This run uses the IHP SG13G2 PDK with a modified .lib file. The gates' delay, capacitance and power values were changed, so the results differ from those of the original IHP SG13G2. The other PDK files (.lef, .gds, wire RC) are unchanged.

<file path="config.mk">
export PLATFORM = ihp-sg13g2
export DESIGN_NAME = tt_um_mult_deser
export DESIGN_NICKNAME = d
export VERILOG_FILES = /design/src/rtl/tt_um_mult_deser.sv
export SDC_FILE = /design/constraint.sdc
export NUM_CORES = 1
export LEC_CHECK = 0
export BUFFER_PORTS_ARGS = -buffer_cell sg13g2_buf_2
export CAP_MARGIN = 20
export CELL_PAD_IN_SITES_DETAIL_PLACEMENT = 0
export CELL_PAD_IN_SITES_GLOBAL_PLACEMENT = 1
export CORE_MARGIN = 20
export CORE_UTILIZATION = 45
export DETAILED_ROUTE_END_ITERATION = 10
export LIB_FILES = /design/modified/sg13g2_stdcell_typ_1p20V_25C.lib
export MAX_ROUTING_LAYER = Metal4
export PLACE_DENSITY = 0.77
export SLEW_MARGIN = 25
export SYNTH_ARGS = -nofsm -noshare
export SYNTH_HDL_FRONTEND = slang
export SYNTH_SLANG_ARGS = --single-unit
</file>
<file path="constraint.sdc">
create_clock -name clk -period 2.3 [get_ports clk]
set_input_delay 0.46 -clock clk [delete_from_list [all_inputs] [get_ports clk]]
set_output_delay 0.46 -clock clk [all_outputs]
set_load 0.03 [all_outputs]
</file>
<file path="src/rtl/tt_um_mult_deser.sv">
// Deserializer for the bit-serial ternary multiplier: rebuilds LSB-first row results into parallel words.
// Optional MULT_DESER_SIGN_EXT_EN widens each row field to 16 bits, sign-extended at the output load.

module tt_um_mult_deser_lane #(
  parameter int OUT_BITS = 11
) (
  input  logic                clk,
  input  logic                rst,
  input  logic                clr,
  input  logic                shift_en,
  input  logic                sin,
  output logic [OUT_BITS-1:0] word
);
  // Holds the OUT_BITS-1 bits collected so far; the live serial bit completes the word.
  logic [OUT_BITS-2:0] sh;

  assign word = {sin, sh};

  always_ff @(posedge clk) begin
    if (rst || clr)    sh <= '0;
    else if (shift_en) sh <= word[OUT_BITS-1:1];
  end
endmodule

module tt_um_mult_deser #(
  parameter int MAX_OUT_LEN = 4,
  parameter int OUT_BITS    = 11,
  parameter int CNT_W       = 4
) (
  input  logic                      clk,
  input  logic                      rst,
  input  logic                      ui_frame_start,
  input  logic [MAX_OUT_LEN-1:0]    ui_serial,
  input  logic                      ui_ready,
  input  logic                      ui_clr_err,
`ifdef MULT_DESER_SIGN_EXT_EN
  output logic [MAX_OUT_LEN*16-1:0] uo_data,
`else
  output logic [MAX_OUT_LEN*OUT_BITS-1:0] uo_data,
`endif
  output logic                      uo_valid,
  output logic                      uo_busy,
  output logic                      uo_overrun,
  output logic                      uo_abort
);
`ifdef MULT_DESER_SIGN_EXT_EN
  localparam int FW = 16;
`else
  localparam int FW = OUT_BITS;
`endif
  localparam logic [CNT_W-1:0] LAST = CNT_W'(OUT_BITS - 1);

  typedef enum logic {IDLE, COLLECT} state_t;

  state_t                                   state_q, state_d;
  logic [CNT_W-1:0]                         cnt_q, cnt_d;
  logic                                     shift_en, sh_clr, done, abort_ev;
  logic [MAX_OUT_LEN-1:0][OUT_BITS-1:0]     word;
  logic [MAX_OUT_LEN-1:0][FW-1:0]           ld, data_q;

  always_ff @(posedge clk) begin
    if (rst) begin
      state_q <= IDLE;
      cnt_q   <= '0;
    end else begin
      state_q <= state_d;
      cnt_q   <= cnt_d;
    end
  end

  always_comb begin
    state_d  = state_q;
    cnt_d    = cnt_q;
    shift_en = 1'b0;
    sh_clr   = 1'b0;
    done     = 1'b0;
    abort_ev = 1'b0;
    case (state_q)
      IDLE: if (ui_frame_start) begin
        state_d = COLLECT;
        cnt_d   = '0;
        sh_clr  = 1'b1;
      end
      COLLECT: begin
        if (cnt_q == LAST) begin
          // Word is taken from the live serial bit; clear the lanes for the next frame.
          done    = 1'b1;
          sh_clr  = 1'b1;
          cnt_d   = '0;
          state_d = ui_frame_start ? COLLECT : IDLE;
        end else if (ui_frame_start) begin
          abort_ev = 1'b1;
          sh_clr   = 1'b1;
          cnt_d    = '0;
        end else begin
          shift_en = 1'b1;
          cnt_d    = cnt_q + 1'b1;
        end
      end
      default: state_d = IDLE;
    endcase
  end

  for (genvar r = 0; r < MAX_OUT_LEN; r++) begin : g_lane
    tt_um_mult_deser_lane #(.OUT_BITS(OUT_BITS)) u_lane (
      .clk      (clk),
      .rst      (rst),
      .clr      (sh_clr),
      .shift_en (shift_en),
      .sin      (ui_serial[r]),
      .word     (word[r])
    );
`ifdef MULT_DESER_SIGN_EXT_EN
    assign ld[r] = {{(FW-OUT_BITS){word[r][OUT_BITS-1]}}, word[r]};
`else
    assign ld[r] = word[r];
`endif
  end

  always_ff @(posedge clk) begin
    if (rst) begin
      data_q     <= '0;
      uo_valid   <= 1'b0;
      uo_overrun <= 1'b0;
      uo_abort   <= 1'b0;
    end else begin
      if (done) begin
        data_q   <= ld;
        uo_valid <= 1'b1;
      end else if (ui_ready) begin
        uo_valid <= 1'b0;
      end
      // Error events win over a simultaneous clear.
      uo_overrun <= (done && uo_valid && !ui_ready) || (uo_overrun && !ui_clr_err);
      uo_abort   <= abort_ev || (uo_abort && !ui_clr_err);
    end
  end

  assign uo_data = data_q;
  assign uo_busy = (state_q == COLLECT);
endmodule

</file>
<file path="ihp-sg13g2_excerpts/config.mk">
# Excerpt of ihp-sg13g2/config.mk
# The design's config.mk overrides what is set with ?=.
export DONT_USE_CELLS += \
sg13g2_lgcp_1 \
sg13g2_sighold \
sg13g2_slgcp_1 \
sg13g2_dfrbp_2
export IO_PLACER_V ?= Metal2
export IO_PLACER_H ?= Metal3
export CORE_MARGIN ?= 17.5
export PLACE_DENSITY ?= 0.65
export MIN_ROUTING_LAYER    ?= Metal2
export MAX_ROUTING_LAYER    ?= Metal5
</file>
<file path="ihp-sg13g2_excerpts/tech.lef">
# Excerpt of ihp-sg13g2/lef/sg13g2_tech.lef
LAYER Metal2
  TYPE ROUTING ;
  DIRECTION VERTICAL ;
  PITCH 0.48 ;
  WIDTH 0.20 ;
END Metal2
LAYER Metal3
  TYPE ROUTING ;
  DIRECTION HORIZONTAL ;
  PITCH 0.42 ;
  WIDTH 0.20 ;
END Metal3
LAYER Metal4
  TYPE ROUTING ;
  DIRECTION VERTICAL ;
  PITCH 0.48 ;
  WIDTH 0.20 ;
END Metal4
LAYER Metal5
  TYPE ROUTING ;
  DIRECTION HORIZONTAL ;
  PITCH 0.42 ;
  WIDTH 0.20 ;
END Metal5
# Excerpt of ihp-sg13g2/lef/sg13g2_stdcell.lef
SITE CoreSite
  CLASS CORE ;
  SIZE 0.48 BY 3.78 ;
END CoreSite
</file>
<file path="ihp-sg13g2_excerpts/setRC.tcl">
# Excerpt of ihp-sg13g2/setRC.tcl
# Resistance in kohm and capacitance in pF, per um of wire. Final timing uses extracted values instead.
set_layer_rc -layer Metal2 -resistance 2.53519E-03 -capacitance 1.69121E-04
set_layer_rc -layer Metal3 -resistance 1.54329E-03 -capacitance 1.82832E-04
set_layer_rc -layer Metal4 -resistance 6.31424E-04 -capacitance 1.66454E-04
set_layer_rc -layer Metal5 -resistance 6.84051E-04 -capacitance 8.57431E-05
set_wire_rc -signal -resistance 2.07259E-03 -capacitance 1.73072E-04
set_wire_rc -clock -resistance 2.48603E-03 -capacitance 1.44812E-04
</file>
<file path="ihp-sg13g2_excerpts/modified/cells.lib">
/* modified .lib (not the original values) */
/* An excerpt, not the whole library; the values are the modified ones that the flow read. It holds,
   for a selection of cell families, the type with the most total area after synthesis of run 1.
   Some cells of the worst setup path after synthesis of run 1 are included. Delay tables are given
   for some arcs of that path, cut to the rows and columns near its slews and loads. Of an arc's
   conditions, only those that set its delay on the path are kept. The other tables are samples, cut
   to their first index points. Everything else is left out. */
/* /design/modified/sg13g2_stdcell_typ_1p20V_25C.lib (modified) */
library (sg13g2_stdcell_typ_1p20V_25C) {
  delay_model : table_lookup;
  capacitive_load_unit (1,pf);
  leakage_power_unit : "1pW";
  time_unit : "1ns";
  voltage_unit : "1V";
  nom_voltage : 1.2;
  power_lut_template (POWER_7x7ds1) {
    variable_1 : input_transition_time;
    variable_2 : total_output_net_capacitance;
  }
  lu_table_template (TIMING_DELAY_7x7ds1) {
    variable_1 : input_net_transition;
    variable_2 : total_output_net_capacitance;
  }
  power_lut_template (passive_POWER_7x1ds1) {
    variable_1 : input_transition_time;
  }
  cell (sg13g2_a21oi_1) {
    area : 9.072;
    cell_leakage_power : 122.49;
    pin (Y) {
      direction : "output";
      function : "!((A1*A2)+B1)";
      timing () {
        related_pin : "B1";
        timing_sense : negative_unate;
        timing_type : combinational;
        when : "(A1 * !A2)";
        cell_rise (TIMING_DELAY_7x7ds1) {
          index_1 ("0.0186, 0.0966");
          index_2 ("0.001, 0.0234");
          values ( \
            "0.0517746, 0.208122", \
            "0.0836248, 0.249349" \
          );
        }
      }
      internal_power () {
        related_pin : "B1";
        rise_power (POWER_7x7ds1) {
          index_1 ("0.0186, 0.0966, 0.174");
          index_2 ("0.001, 0.0234, 0.039");
          values ( \
            "0.00222683, 0.00267113, 0.00263014", \
            "0.0021678, 0.00242401, 0.0024717", \
            "0.00232072, 0.002348, 0.00240708" \
          );
        }
      }
    }
    pin (A1) {
      direction : "input";
      capacitance : 0.00397837;
      rise_capacitance : 0.00394141;
      fall_capacitance : 0.00401533;
    }
    pin (A2) {
      direction : "input";
      capacitance : 0.00402533;
      rise_capacitance : 0.00408648;
      fall_capacitance : 0.00396417;
    }
    pin (B1) {
      direction : "input";
      capacitance : 0.00379934;
      rise_capacitance : 0.00389242;
      fall_capacitance : 0.00370628;
    }
  }
  cell (sg13g2_and2_1) {
    area : 9.072;
    cell_leakage_power : 156.875;
    pin (X) {
      direction : "output";
      function : "(A*B)";
      timing () {
        related_pin : "A";
        timing_sense : positive_unate;
        timing_type : combinational;
        cell_rise (TIMING_DELAY_7x7ds1) {
          index_1 ("0.0186, 0.0966");
          index_2 ("0.001, 0.0234");
          values ( \
            "0.0543639, 0.110767", \
            "0.0807595, 0.137961" \
          );
        }
      }
    }
    pin (A) {
      direction : "input";
      capacitance : 0.00353416;
      rise_capacitance : 0.00353667;
      fall_capacitance : 0.00353163;
    }
    pin (B) {
      direction : "input";
      capacitance : 0.00352521;
      rise_capacitance : 0.0035994;
      fall_capacitance : 0.00345101;
    }
  }
  cell (sg13g2_buf_1) {
    area : 7.2576;
    pin (X) {
      direction : "output";
      function : "A";
      timing () {
        related_pin : "A";
        timing_sense : positive_unate;
        timing_type : combinational;
        cell_fall (TIMING_DELAY_7x7ds1) {
          index_1 ("0.0186, 0.0966");
          index_2 ("0.0234, 0.039");
          values ( \
            "0.152126, 0.201311", \
            "0.200412, 0.24969" \
          );
        }
      }
    }
    pin (A) {
      direction : "input";
      capacitance : 0.00305558;
      rise_capacitance : 0.00309519;
      fall_capacitance : 0.00301597;
    }
  }
  cell (sg13g2_buf_8) {
    area : 23.5872;
    cell_leakage_power : 838.155;
    pin (X) {
      direction : "output";
      function : "A";
      timing () {
        related_pin : "A";
        timing_sense : positive_unate;
        timing_type : combinational;
        cell_fall (TIMING_DELAY_7x7ds1) {
          index_1 ("0.0186, 0.0966, 0.174");
          index_2 ("0.001, 0.1872, 0.312");
          values ( \
            "0.0888875, 0.181303, 0.231666", \
            "0.141279, 0.235401, 0.285848", \
            "0.176161, 0.273334, 0.323802" \
          );
        }
      }
    }
    pin (A) {
      direction : "input";
      capacitance : 0.0115638;
      rise_capacitance : 0.0117569;
      fall_capacitance : 0.0113707;
    }
  }
  cell (sg13g2_dfrbpq_1) {
    area : 48.9888;
    cell_leakage_power : 1015.93;
    pin (Q) {
      direction : "output";
      function : "IQ";
      timing () {
        related_pin : "CLK";
        timing_sense : non_unate;
        timing_type : rising_edge;
        cell_rise (TIMING_DELAY_7x7ds1) {
          index_1 ("0.0186, 0.0966, 0.174");
          index_2 ("0.001, 0.0234");
          values ( \
            "0.123486, 0.175029", \
            "0.153168, 0.205165", \
            "0.173446, 0.225348" \
          );
        }
      }
    }
    pin (CLK) {
      direction : "input";
      capacitance : 0.00326822;
      rise_capacitance : 0.00350383;
      fall_capacitance : 0.00299334;
      internal_power () {
        rise_power (passive_POWER_7x1ds1) {
          index_1 ("0.0186, 0.0966");
          values ( \
            "0.0113782, 0.0109803" \
          );
        }
      }
    }
    pin (D) {
      direction : "input";
      capacitance : 0.00167515;
      rise_capacitance : 0.00166325;
      fall_capacitance : 0.00168707;
    }
    pin (RESET_B) {
      direction : "input";
      capacitance : 0.00600226;
      rise_capacitance : 0.00601398;
      fall_capacitance : 0.00599249;
    }
    ff (IQ,IQN) {
      clear : "RESET_B'";
      clocked_on : "CLK";
      next_state : "D";
    }
  }
  cell (sg13g2_inv_1) {
    area : 5.4432;
    cell_leakage_power : 89.4645;
    pin (Y) {
      direction : "output";
      function : "!(A)";
      timing () {
        related_pin : "A";
        timing_sense : negative_unate;
        timing_type : combinational;
        cell_rise (TIMING_DELAY_7x7ds1) {
          index_1 ("0.0186, 0.0966");
          index_2 ("0.001, 0.0234");
          values ( \
            "0.0285849, 0.118007", \
            "0.0553684, 0.177057" \
          );
        }
      }
    }
    pin (A) {
      direction : "input";
      capacitance : 0.00387106;
      rise_capacitance : 0.00394092;
      fall_capacitance : 0.00380121;
    }
  }
  cell (sg13g2_nand2_1) {
    area : 7.2576;
    cell_leakage_power : 161.679;
    pin (Y) {
      direction : "output";
      function : "!(A*B)";
      timing () {
        related_pin : "A";
        timing_sense : negative_unate;
        timing_type : combinational;
        cell_rise (TIMING_DELAY_7x7ds1) {
          index_1 ("0.0186, 0.0966, 0.174");
          index_2 ("0.001, 0.0234");
          values ( \
            "0.0174929, 0.0668824", \
            "0.0336533, 0.099725", \
            "0.0417181, 0.125747" \
          );
        }
      }
      internal_power () {
        related_pin : "B";
        rise_power (POWER_7x7ds1) {
          index_1 ("0.0186, 0.0966, 0.174");
          index_2 ("0.001, 0.0234");
          values ( \
            "0.00180306, 0.00193944", \
            "0.00166205, 0.00181361", \
            "0.00176959, 0.00175661" \
          );
        }
      }
    }
    pin (A) {
      direction : "input";
      capacitance : 0.00406916;
      rise_capacitance : 0.00412797;
      fall_capacitance : 0.00401035;
    }
    pin (B) {
      direction : "input";
      capacitance : 0.00419915;
      rise_capacitance : 0.0043654;
      fall_capacitance : 0.00403288;
    }
  }
  cell (sg13g2_nor3_1) {
    area : 9.072;
    cell_leakage_power : 200.627;
    pin (Y) {
      direction : "output";
      function : "!(A+B+C)";
      timing () {
        related_pin : "A";
        timing_sense : negative_unate;
        timing_type : combinational;
        cell_rise (TIMING_DELAY_7x7ds1) {
          index_1 ("0.0186, 0.0966, 0.174");
          index_2 ("0.001, 0.0234");
          values ( \
            "0.10517, 0.377575", \
            "0.140206, 0.415088", \
            "0.161483, 0.444816" \
          );
        }
      }
    }
    pin (A) {
      direction : "input";
      capacitance : 0.00352285;
      rise_capacitance : 0.00347505;
      fall_capacitance : 0.00357063;
    }
    pin (B) {
      direction : "input";
      capacitance : 0.00353604;
      rise_capacitance : 0.0035248;
      fall_capacitance : 0.0035473;
    }
    pin (C) {
      direction : "input";
      capacitance : 0.00339155;
      rise_capacitance : 0.00348213;
      fall_capacitance : 0.00330097;
    }
  }
  cell (sg13g2_o21ai_1) {
    area : 9.072;
    cell_leakage_power : 197.558;
    pin (Y) {
      direction : "output";
      function : "!((A1+A2)*B1)";
      timing () {
        related_pin : "A1";
        timing_sense : negative_unate;
        timing_type : combinational;
        cell_rise (TIMING_DELAY_7x7ds1) {
          index_1 ("0.0186, 0.0966");
          index_2 ("0.001, 0.0234, 0.039");
          values ( \
            "0.0521364, 0.174429, 0.258168", \
            "0.0743717, 0.199705, 0.283664" \
          );
        }
      }
    }
    pin (A1) {
      direction : "input";
      capacitance : 0.00350641;
      rise_capacitance : 0.00360275;
      fall_capacitance : 0.00341008;
    }
    pin (A2) {
      direction : "input";
      capacitance : 0.00347422;
      rise_capacitance : 0.00366864;
      fall_capacitance : 0.00327981;
    }
    pin (B1) {
      direction : "input";
      capacitance : 0.00333802;
      rise_capacitance : 0.0034316;
      fall_capacitance : 0.00324443;
    }
  }
  cell (sg13g2_or3_1) {
    area : 12.7008;
    cell_leakage_power : 187.761;
    pin (X) {
      direction : "output";
      function : "(A+B+C)";
      timing () {
        related_pin : "B";
        timing_sense : positive_unate;
        timing_type : combinational;
        cell_fall (TIMING_DELAY_7x7ds1) {
          index_1 ("0.0186, 0.0966, 0.174");
          index_2 ("0.001, 0.0234");
          values ( \
            "0.190879, 0.30261", \
            "0.232845, 0.344975", \
            "0.263982, 0.378469" \
          );
        }
      }
    }
    pin (A) {
      direction : "input";
      capacitance : 0.00249046;
      rise_capacitance : 0.00250062;
      fall_capacitance : 0.00248031;
    }
    pin (B) {
      direction : "input";
      capacitance : 0.00242652;
      rise_capacitance : 0.0024618;
      fall_capacitance : 0.00239124;
    }
    pin (C) {
      direction : "input";
      capacitance : 0.00230696;
      rise_capacitance : 0.00239941;
      fall_capacitance : 0.00221451;
    }
  }
  cell (sg13g2_tiehi) {
    area : 7.2576;
    cell_leakage_power : 88.8411;
    pin (L_HI) {
      direction : "output";
      function : "1";
    }
  }
  cell (sg13g2_xor2_1) {
    area : 14.5152;
    cell_leakage_power : 301.252;
    pin (X) {
      direction : "output";
      function : "(A^B)";
      timing () {
        related_pin : "A";
        timing_sense : non_unate;
        timing_type : combinational;
        cell_rise (TIMING_DELAY_7x7ds1) {
          index_1 ("0.0186, 0.0966");
          index_2 ("0.001, 0.0234, 0.039");
          values ( \
            "0.0669479, 0.21736, 0.320378", \
            "0.0995671, 0.255094, 0.358447" \
          );
        }
      }
    }
    pin (A) {
      direction : "input";
      capacitance : 0.00706668;
      rise_capacitance : 0.00715079;
      fall_capacitance : 0.00698256;
    }
    pin (B) {
      direction : "input";
      capacitance : 0.0063168;
      rise_capacitance : 0.00641663;
      fall_capacitance : 0.00621697;
    }
  }
}
</file>
The following results are with the modified .lib, not the original.
======== Use of the excerpt's cells after synthesis of run 1 ========
cells by type
  cell             number  area of all instances (µm²)
  dfrbpq_1         92      4507.0
  nand2_1          171     1241.0
  a21oi_1          88      798.3
  buf_8            6       141.5
  buf_1            15      108.9
  o21ai_1          4       36.3
  nor3_1           3       27.2
  or3_1            2       25.4
  and2_1           2       18.1
  xor2_1           1       14.5
  inv_1            2       10.9
  tiehi            1       7.3
  other types (9)  25      237.6
  total            412     7174.0

======== Worst setup path after synthesis of run 1, arc by arc ========
OpenSTA, ideal clock, no wires.
launch
  path kind ............................... in2reg
  arrival at the input port ............... 0.4600 ns
arc by arc
  cell     arc      edge in and out  input slew (ns)  output load (pF)  arc delay (ns)
  buf_1    A to X   fall to fall     0.0000           0.0246            0.1443
  or3_1    B to X   fall to fall     0.1173           0.0114            0.2934
  buf_8    A to X   fall to fall     0.0891           0.0455            0.1587
  buf_8    A to X   fall to fall     0.0487           0.0371            0.1271
  a21oi_1  B1 to Y  fall to rise     0.0427           0.0017            0.0663
end of the path
  arrival time ............................ 1.2498 ns
  data required time ...................... 2.2002 ns
  path slack .............................. 0.9504 ns

The following results are with the modified .lib, not the original.
==> impl_metrics.ini, run 1 <==
[timing]
finalHoldViolCount = 0
fmax_mhz = 641
drv_fanout = 1
final_max_slew_viol_count = 0
final_clock_skew_ns = 0.0128
final.setup.tns_ns = 0
tightestPinTransition_ns = 0.524
final.period_utilization_pct = 67.9
post-route-min-period_ns = 1.56
final_count_of_negative_setup_slack_endpoints = 0
unrepaired_setup_endpoints_after_global_routing = false
max-slew-margin-rel_pct = 79.1
hold_ws_ns = 0.0948

[synth]
synthesis.area_mm2 = 0.00717
synth_cells = 412
synth.lib_cells_used.distinct = 21
netlist.area_leader.share_pct = 62.8
yosys_most_used_dff = sg13g2_dfrbpq_1
synth_seq_cells = 92
synth_area_leaders = sg13g2_dfrbpq_1 (63%), sg13g2_nand2_1 (17%), sg13g2_a21oi_1 (11%), sg13g2_buf_8 (2.0%), sg13g2_buf_1 (1.5%)
syn_area_per_cell_um2 = 17.4
synthMostInstantiatedCell = sg13g2_nand2_1
synth.largest_area_cell = sg13g2_dfrbpq_1
synth.yosys.warnings = 1
synth-seq-area-share_pct = 62.8
synth_commonest_cells = sg13g2_nand2_1 (171), sg13g2_dfrbpq_1 (92), sg13g2_a21oi_1 (88), sg13g2_buf_1 (15), sg13g2_buf_2 (9)

[critical_path]
worstSetupEndpointType = flop
crit_path_start_kind = flop
cp_slowest_stage_delay_ns = 0.33
rr_endpoint = uo_data[20]$_SDFFE_PP0P_
category_of_the_most_critical_setup_path = reg -> reg
cp_max_fo = 8
worstPathBufferInverterCount = 2
cp_top_delay_family = simple AND/OR/NAND/NOR gates
worst-r2r-setup-slack_ns = 0.74
worstReg2RegStart = cnt_q[3]$_SDFFE_PP0P_
crit_path_cell_trace = nor2b_2 > nand3_1 > buf_4 > buf_1 > nand2_1 > a21oi_1
ff2ff_path_depth = 6
worst-endpoint-required_ns = 2.77
critical_path_arrival_ns = 2.03
cpMaxStageDelayCell = sg13g2_nand3_1

[detailed_routing]
drtPass1Iterations = 4
wire_per_inst_um = 20.4
num_vias = 2977
initialDrtViolationCount = 136
post_drt_via_cell_ratio = 5.04
final_antenna_net_count = 0
finalWirelength_mm = 12.0
drcViolationCount = 0

[clocking]
cts.sink_count = 92
ctsRootBufferMaster = sg13g2_buf_4
cts-root-to-sink-buffers = 2
cts_tree = done
post_cts.repair.setup_buffers = 0
post_cts_hold_buffer_count = 0
cts.htree.levels = 4
clk_transition_reported_paths_ns = 0.06
number_of_buffers_inserted_during_clock_tree_synthesis = 17
clkLatencyLatePin_ns = 0.57
post_cts_resize_count = 0

[floorplanning]
dieWidth_um = 166
n_tap_cell = 0
chipHeight_um = 166
fp.coreArea_mm2 = 0.0152
initial_utilization_pct = 47.2
row_count = 32
die-area_mm2 = 0.0276
ioPinCount = 57

[hold_path]
worst_hold_path.endpoint = uo_data[32]$_SDFFE_PP0P_
min_from = ui_serial[2]
hold_path_depth = 3
worst_hold_path_type = in -> reg

[finish]
syn_to_final_growth_pct = 22.9
nNetsFinal = 598
insertedDiodeCount = 0
drive_above_1_share_pct = 14.6
final_cell_count_no_fill = 591

[pwr]
power.net_switching_mw = 0.521
pwr_dens_mw_per_mm2 = 379
power.share.sequential_pct = 66.4
irDropWorstVdd_v = 0.00431
combinationalPowerShare_pct = 2.6
cellInternalPower_mw = 2.82
design_power_total_mw = 3.34
p_leak_nw = 667
power_switching_share_pct = 15.6
power_frac_clock_pct = 31.0

[outcome]
failed_checks = max-fanout violations
outcome = complete, but fails checks

[grt]
grt_pass1_wl_mm = 19.7
grt_remaining_overflow = 0
grt_max_degree = 17
number_of_global_route_vias_before_repair = 3168
antenna_found_initial = 0
grt_usage_pct = 8.50

[placement]
place.detailed.hpwl_mm = 9.32
port_buffers = 56
dpl.cell_count = 570
gp_congestion = 0.625

[run]
cap_viol_max_count = 0
==> state kept, by name, indices dropped and copies added (netlist names) <==
register          cells
uo_abort              1
uo_busy               1
g_lane.u_lane.sh     40
uo_data              44
cnt_q                 4
uo_overrun            1
uo_valid              1
==> cell usage in the layout (no fill, tap or decap), types with 4 or more instances in the layout <==
master	n
sg13g2_tiehi	92
sg13g2_buf_8	20
sg13g2_nand2_1	171
sg13g2_o21ai_1	4
sg13g2_buf_2	63
sg13g2_a21oi_1	88
sg13g2_dfrbpq_1	92
sg13g2_buf_1	33
==> cells by family (layout without fill, tap and decap cells) <==
group | after synthesis | after routing | share of synthesized area (%)
simple gates | 190 | 190 | 19.8
flops | 92 | 92 | 62.8
compound gates | 96 | 96 | 12.3
other cells | 1 | 92 | 0.101
xor+xnor | 1 | 1 | 0.202
buf+inv | 32 | 120 | 4.78
==> worst min-delay path, stage by stage <==
cell,delay [ns]
sg13g2_buf_2,0.09
sg13g2_nand2_1,0.03
sg13g2_a21oi_1,0.05
==> power groups by stage <==
stage	Sequential [mW]	Clock, mW	Combinational [mW]
global route	2.21	1.12	0.0975
floorplan	2.26	0	0.0619
global placement	2.26	0	0.0844
finish	2.22	1.03	0.0868
CTS	2.22	1.07	0.0849
detailed placement	2.26	0	0.0845
==> metrics by stage <==
stage / util [%] / worst slack, ns / instance area, um2
6_report: 57.9 / 0.739 / 8810
3_5_place_dp: 55.1 / 0.457 / 8390
4_1_cts: 57.9 / 0.694 / 8810
5_1_grt: 57.9 / 0.609 / 8810
3_3_place_gp: 55.1 / 0.532 / 8390
2_1_floorplan: - / 0.950 / 7830
==> how the worst max path moves through the flow <==
stage | startpoint | end | slack [ns] | cells after the start
floorplan | rst | g_lane[0].u_lane.sh[0]$_SDFFE_PP0P_ | 0.95 | 5
global placement | ui_frame_start | g_lane[1].u_lane.sh[4]$_SDFFE_PP0P_ | 0.53 | 7
detailed placement | ui_frame_start | g_lane[2].u_lane.sh[7]$_SDFFE_PP0P_ | 0.46 | 6
CTS | cnt_q[3]$_SDFFE_PP0P_ | uo_data[28]$_SDFFE_PP0P_ | 0.69 | 6
global route | cnt_q[3]$_SDFFE_PP0P_ | uo_data[28]$_SDFFE_PP0P_ | 0.61 | 6
finish | cnt_q[3]$_SDFFE_PP0P_ | uo_data[20]$_SDFFE_PP0P_ | 0.74 | 6
==> final cells by class <==
type	count	area, um2
Tie cell	92	668
Clock buffer	21	428
Sequential cell	92	4510
Multi-Input combinational cell	287	2320
Inverter	2	10.9
Timing Repair Buffer	97	884
Fill cell	870	6400
==> per-layer routing <==
| layer | wire, um | track usage (%) |
|---|---|---|
| Metal5 | 0 | - |
| Metal2 | 6680 | 15.0 |
| Metal4 | 38 | 0 |
| Metal3 | 5320 | 10.0 |
No activity file was read; power rests on OpenSTA's default activity.
==> run 2, diff against run 1 <==
--- a/config.mk
+++ b/config.mk
@@ -10,11 +10,11 @@
 export CELL_PAD_IN_SITES_DETAIL_PLACEMENT = 0
 export CELL_PAD_IN_SITES_GLOBAL_PLACEMENT = 1
 export CORE_MARGIN = 20
-export CORE_UTILIZATION = 45
+export CORE_UTILIZATION = 41
 export DETAILED_ROUTE_END_ITERATION = 10
 export LIB_FILES = /design/modified/sg13g2_stdcell_typ_1p20V_25C.lib
 export MAX_ROUTING_LAYER = Metal4
-export PLACE_DENSITY = 0.77
+export PLACE_DENSITY = 0.74
 export SLEW_MARGIN = 25
 export SYNTH_ARGS = -nofsm -noshare
 export SYNTH_HDL_FRONTEND = slang
==> constraint.sdc (replaced) <==
create_clock -name clk -period 1.4 [get_ports clk]
set_input_delay 0.28 -clock clk [delete_from_list [all_inputs] [get_ports clk]]
set_output_delay 0.28 -clock clk [all_outputs]
set_load 0.03 [all_outputs]
The following results are with the modified .lib, not the original.
==> impl_metrics.ini, run 2 (synthesis gave the netlist of run 1 again) <==
[run]
cap_viol_max_count = 0

[placement]
port_buffers = 56
dpl.cell_count = 584
total_cell_area_at_the_placement_stage_mm2 = 0.00852
place.detailed.hpwl_mm = 9.26
gp_congestion = 0.619

[critical_path]
cp_top_delay_family = compound AO/OA/AOI/OAI gates
cpMaxStageDelayCell = sg13g2_buf_1
cp_slowest_stage_delay_ns = 0.33
worstReg2RegStart = cnt_q[1]$_SDFFE_PP0P_
worstSetupEndpointType = flop
rr_endpoint = g_lane[2].u_lane.sh[6]$_SDFFE_PP0P_
cp_max_fo = 8
crit_path_cell_trace = nor2b_1 > a21o_1 > buf_1 > nand2_1 > a21oi_1
crit_path_start_kind = flop
worst-r2r-setup-slack_ns = 0.08
worstSetupStartpoint = cnt_q[1]$_SDFFE_PP0P_
critical_path_arrival_ns = 1.78
worst-endpoint-required_ns = 1.86
worstPathBufferInverterCount = 1
crit_path_end = g_lane[2].u_lane.sh[6]$_SDFFE_PP0P_
crit_cells = 5
category_of_the_most_critical_setup_path = reg -> reg
ff2ff_path_depth = 5

[clocking]
cts.sink_count = 92
cts-root-to-sink-buffers = 2
cts.htree.levels = 4
clk_transition_reported_paths_ns = 0.06
ctsRootBufferMaster = sg13g2_buf_4
clkLatencyLatePin_ns = 0.57
number_of_buffers_inserted_during_clock_tree_synthesis = 17
post_cts.repair.setup_buffers = 0
cts_tree = done

[timing]
final.period_utilization_pct = 94.2
final_max_slew_viol_count = 0
final_clock_skew_ns = 0.00528
final_count_of_negative_setup_slack_endpoints = 0
final.setup.tns_ns = 0
post-route-min-period_ns = 1.32
max-slew-margin-rel_pct = 86.7
finalHoldViolCount = 0
fmax_mhz = 758
unrepaired_setup_endpoints_after_global_routing = true
hold_ws_ns = 0.0321
drv_fanout = 1
tightestPinTransition_ns = 0.335

[floorplanning]
die-area_mm2 = 0.0297
fp.coreArea_mm2 = 0.0170
dieWidth_um = 172
initial_utilization_pct = 42.3
row_count = 34
chipHeight_um = 172
ioPinCount = 57
n_tap_cell = 0

[outcome]
failed_checks = max-fanout violations
outcome = complete, but fails checks

[grt]
grt_util_metal3_pct = 9.35
top_usage_layer = Metal2
grt_usage_pct = 7.99
grt_pass1_wl_mm = 19.4
grt_remaining_overflow = 0
antenna_found_initial = 0
number_of_global_route_vias_before_repair = 3151
groute.layer.metal4.usage_pct = 0
grt_max_degree = 17
grt_util_metal2_pct = 14.2

[pwr]
p_leak_nw = 815
pwr_dens_mw_per_mm2 = 608
irDropWorstVdd_v = 0.0120

[finish]
final-seq-area_mm2 = 0.00451
drive_above_1_share_pct = 17.0
largest_reg_flops = 44
nNetsFinal = 618
fin_area_mm2 = 0.00910
layout_common_cells = sg13g2_nand2_1 (171), sg13g2_tiehi (92), sg13g2_dfrbpq_1 (91), sg13g2_a21oi_1 (88), sg13g2_buf_2 (72)
insertedDiodeCount = 0
layout.filler_cells = 991
multiInputGateArea_mm2 = 0.00232
syn_to_final_growth_pct = 26.8
layout_commonest_cell = sg13g2_nand2_1
final_cell_count_no_fill = 611

[detailed_routing]
finalWirelength_mm = 12.2
post_drt_via_cell_ratio = 4.98
final_antenna_net_count = 0
wire_per_inst_um = 19.9
drtPass1Iterations = 4
drcViolationCount = 0
num_vias = 3041
initialDrtViolationCount = 160

[hold_path]
min_from = ui_clr_err
worst_hold_path_type = in -> reg
[run 2: power breakdown]
part	internal [mW]	switching, mW	total (mW)
combinational	0.0553	0.114	0.170
clock	0.955	0.760	1.72
sequential	3.64	0.00571	3.64
total	4.65	0.880	5.53
[run 2: cell type report]
type                            count  area share (%)
Clock buffer                       21            4.71
Inverter                            2           0.120
Multi-Input combinational cell    287            25.5
Sequential cell                    92            49.6
Tie cell                           92            7.34
Timing Repair Buffer              117            12.8
[run 2: worst reg2reg max path, stage delays in order, from the launching register on]
cell and delay [ns]:
sg13g2_dfrbpq_1 0.20, sg13g2_nor2b_1 0.20, sg13g2_a21o_1 0.31, sg13g2_buf_1 0.33
sg13g2_nand2_1 0.08, sg13g2_a21oi_1 0.09
[run 2: worst min-delay path by stage]
stage	to	cells after the start	slack, ns
2_1_floorplan	uo_data[0]$_SDFFE_PP0P_	2	0.24
3_3_place_gp	uo_data[11]$_SDFFE_PP0P_	2	0.25
3_5_place_dp	uo_data[33]$_SDFFE_PP0P_	2	0.25
4_1_cts	uo_abort$_SDFF_PP0_	4	0.009
5_1_grt	uo_abort$_SDFF_PP0_	4	0.01
6_report	uo_overrun$_SDFF_PP0_	5	0.03
[run 2: layer usage]
metal | wire length (um) | vias to the layer above
Metal5 | 0 | -
Metal4 | 50 | 0
Metal3 | 5200 | 19
Metal2 | 6920 | 1306
Metal1 | - | 1716
[run 2: timing repair]
item	in CTS	in global routing
hold endpoints to repair	12	0
gates resized for setup	3	6
endpoints found under the setup margin	1	33
hold buffers	6	0
[run 2: metrics by stage]
step                      util, %  total power [mW]  setup WS (ns)
after floorplan                 -              3.82          0.183
after global placement       50.2              3.86         0.0678
after detailed placement     50.2              3.86         0.0429
after CTS                    53.5              5.57         0.0336
after global routing         53.6              5.68       -0.00512
final                        53.6              5.53         0.0806
==> run 3, diff against run 2 <==
--- a/config.mk
+++ b/config.mk
@@ -10,11 +10,12 @@
 export CELL_PAD_IN_SITES_DETAIL_PLACEMENT = 0
 export CELL_PAD_IN_SITES_GLOBAL_PLACEMENT = 1
 export CORE_MARGIN = 20
-export CORE_UTILIZATION = 41
+export CORE_UTILIZATION = 42
+export CTS_BUF_LIST = sg13g2_buf_4 sg13g2_buf_8
 export DETAILED_ROUTE_END_ITERATION = 10
 export LIB_FILES = /design/modified/sg13g2_stdcell_typ_1p20V_25C.lib
 export MAX_ROUTING_LAYER = Metal4
-export PLACE_DENSITY = 0.74
+export PLACE_DENSITY = 0.76
 export SLEW_MARGIN = 25
 export SYNTH_ARGS = -nofsm -noshare
 export SYNTH_HDL_FRONTEND = slang
The following results are with the modified .lib, not the original.
==> impl_metrics.ini, run 3 (synthesis gave the netlist of run 1 again) <==
[critical_path]
worstReg2RegStart = cnt_q[3]$_SDFFE_PP0P_
ff2ff_path_depth = 6
category_of_the_most_critical_setup_path = reg -> reg
cp_slowest_stage_delay_ns = 0.24
crit_path_cell_trace = nor2b_2 > and3_1 > or3_1 > buf_8 > buf_4 > a21oi_1
critical_path_arrival_ns = 1.78
worst-r2r-setup-slack_ns = 0.1
crit_path_start_kind = flop
worstSetupEndpointType = flop
worst-endpoint-required_ns = 1.88
cpMaxStageDelayCell = sg13g2_nor2b_2
cp_max_fo = 7
rr_endpoint = g_lane[3].u_lane.sh[3]$_SDFFE_PP0P_

[placement]
preCtsSetupSlack_ns = -0.0488
place.detailed.hpwl_mm = 9.58
port_buffers = 56
gp_congestion = 0.619

[hold_path]
worst_hold_path.endpoint = uo_abort$_SDFF_PP0_
hold_path_depth = 4
worst_hold_path_type = in -> reg
min_from = ui_clr_err

[grt]
grt_max_degree = 17
number_of_global_route_vias_before_repair = 3308
antenna_found_initial = 0
grt_usage_pct = 8.37
grt_remaining_overflow = 0
grt_pass1_wl_mm = 20.1

[clocking]
ctsRootBufferMaster = sg13g2_buf_4
clk_transition_reported_paths_ns = 0.06
cts-root-to-sink-buffers = 2
clkLatencyLatePin_ns = 0.57
cts_tree = done
cts.htree.levels = 4
number_of_buffers_inserted_during_clock_tree_synthesis = 17
cts.sink_count = 92
post_cts.repair.setup_buffers = 0

[finish]
layout.filler_cells = 888
multiInputGateArea_mm2 = 0.00232
drive_above_1_share_pct = 17.1
insertedDiodeCount = 0
largest_reg_flops = 44
nNetsFinal = 615
syn_to_final_growth_pct = 27.2
final-seq-area_mm2 = 0.00451
layout_commonest_cell = sg13g2_nand2_1
finish.utilization_pct = 56.3
layout_common_cells = sg13g2_nand2_1 (171), sg13g2_tiehi (92), sg13g2_dfrbpq_1 (91), sg13g2_a21oi_1 (88), sg13g2_buf_2 (68)

[timing]
finalHoldViolCount = 0
tightestPinTransition_ns = 0.338
hold_ws_ns = 0.0326
final.period_utilization_pct = 93.2
final_max_slew_viol_count = 0
drv_fanout = 1
finalWorstSetupSlack_ns = 0.0951
final_clock_skew_ns = 0.00901
max-slew-margin-rel_pct = 86.5
unrepaired_setup_endpoints_after_global_routing = false
post-route-min-period_ns = 1.30
fmax_mhz = 766
final_count_of_negative_setup_slack_endpoints = 0

[floorplanning]
ioPinCount = 57
n_tap_cell = 0
chipHeight_um = 171
dieWidth_um = 171
fp.coreArea_mm2 = 0.0162
initial_utilization_pct = 44.2
row_count = 33
die-area_mm2 = 0.0291

[pwr]
p_leak_nw = 752
design_power_total_mw = 5.49
pwr_dens_mw_per_mm2 = 602
irDropWorstVdd_v = 0.0137

[detailed_routing]
drtPass1Iterations = 4
final_antenna_net_count = 0
initialDrtViolationCount = 121
post_drt_via_cell_ratio = 4.99
num_vias = 3032
finalWirelength_mm = 12.4
wire_per_inst_um = 20.4
drcViolationCount = 0

[run]
cap_viol_max_count = 0

[outcome]
failed_checks = max-fanout violations
outcome = complete, but fails checks
run 3: cell types whose count changed in the layout (fill, tap and decap cells not counted):
cell and change:
sg13g2_buf_8 +4, sg13g2_buf_2 -4, sg13g2_buf_1 -7, sg13g2_inv_1 +4
run 3: through the flow:
step | cells | instance area (um2) | TNS [ns]
5_1_grt | 608 | 9130 | 0
3_3_place_gp | 580 | 8550 | 0
6_report | 608 | 9130 | 0
3_5_place_dp | 581 | 8560 | -0.246
2_1_floorplan | 503 | 7830 | 0
4_1_cts | 608 | 9100 | 0
run 3: layout make-up:
| class | instances | area share (%) |
|---|---|---|
| Clock inverter | 4 | 0.239 |
| Multi-Input combinational cell | 287 | 25.4 |
| Tie cell | 92 | 7.31 |
| Timing Repair Buffer | 114 | 13.3 |
| Sequential cell | 92 | 49.4 |
| Inverter | 2 | 0.119 |
| Clock buffer | 17 | 4.29 |
run 3: routing by layer:
| layer | GRT usage [%] | vias up | routed length (um) |
|---|---|---|---|
| Metal4 | 0 | 0 | 61 |
| Metal1 | - | 1715 | - |
| Metal3 | 9.70 | 12 | 5560 |
| Metal2 | 15.0 | 1305 | 6770 |
| Metal5 | - | - | 0 |
run 3: how the worst max path moves through the flow:
stage                     startpoint                             endpoint  slack [ns]
2_1_floorplan     uo_busy$_SDFF_PP0_  g_lane[0].u_lane.sh[0]$_SDFFE_PP0P_        0.18
3_3_place_gp                     rst              uo_data[7]$_SDFFE_PP0P_        0.06
3_5_place_dp   cnt_q[0]$_SDFFE_PP0P_             uo_data[15]$_SDFFE_PP0P_       -0.05
4_1_cts           uo_busy$_SDFF_PP0_                              uo_busy      0.0009
5_1_grt        cnt_q[3]$_SDFFE_PP0P_  g_lane[3].u_lane.sh[4]$_SDFFE_PP0P_       0.003
6_report       cnt_q[3]$_SDFFE_PP0P_  g_lane[3].u_lane.sh[3]$_SDFFE_PP0P_         0.1
run 3: report_power, final:
part	internal, mW	switching, mW
Sequential	3.64	0.00526
Combinational	0.0614	0.116
Clock	0.910	0.760
Total	4.61	0.882
run 3: what timing repair did:
item / CTS / global route
setup endpoints to repair: 9 / 16
gates resized for setup: 4 / 8
endpoints found under the hold margin: 11 / 0
hold buffers: 6 / 0
run 3: worst max-delay path: cells and delay by family, from the launching register on:
kind	cells	cell delay (ns)
simple gates	3	0.63
buf+inv	2	0.36
flops	1	0.18
compound gates	1	0.05
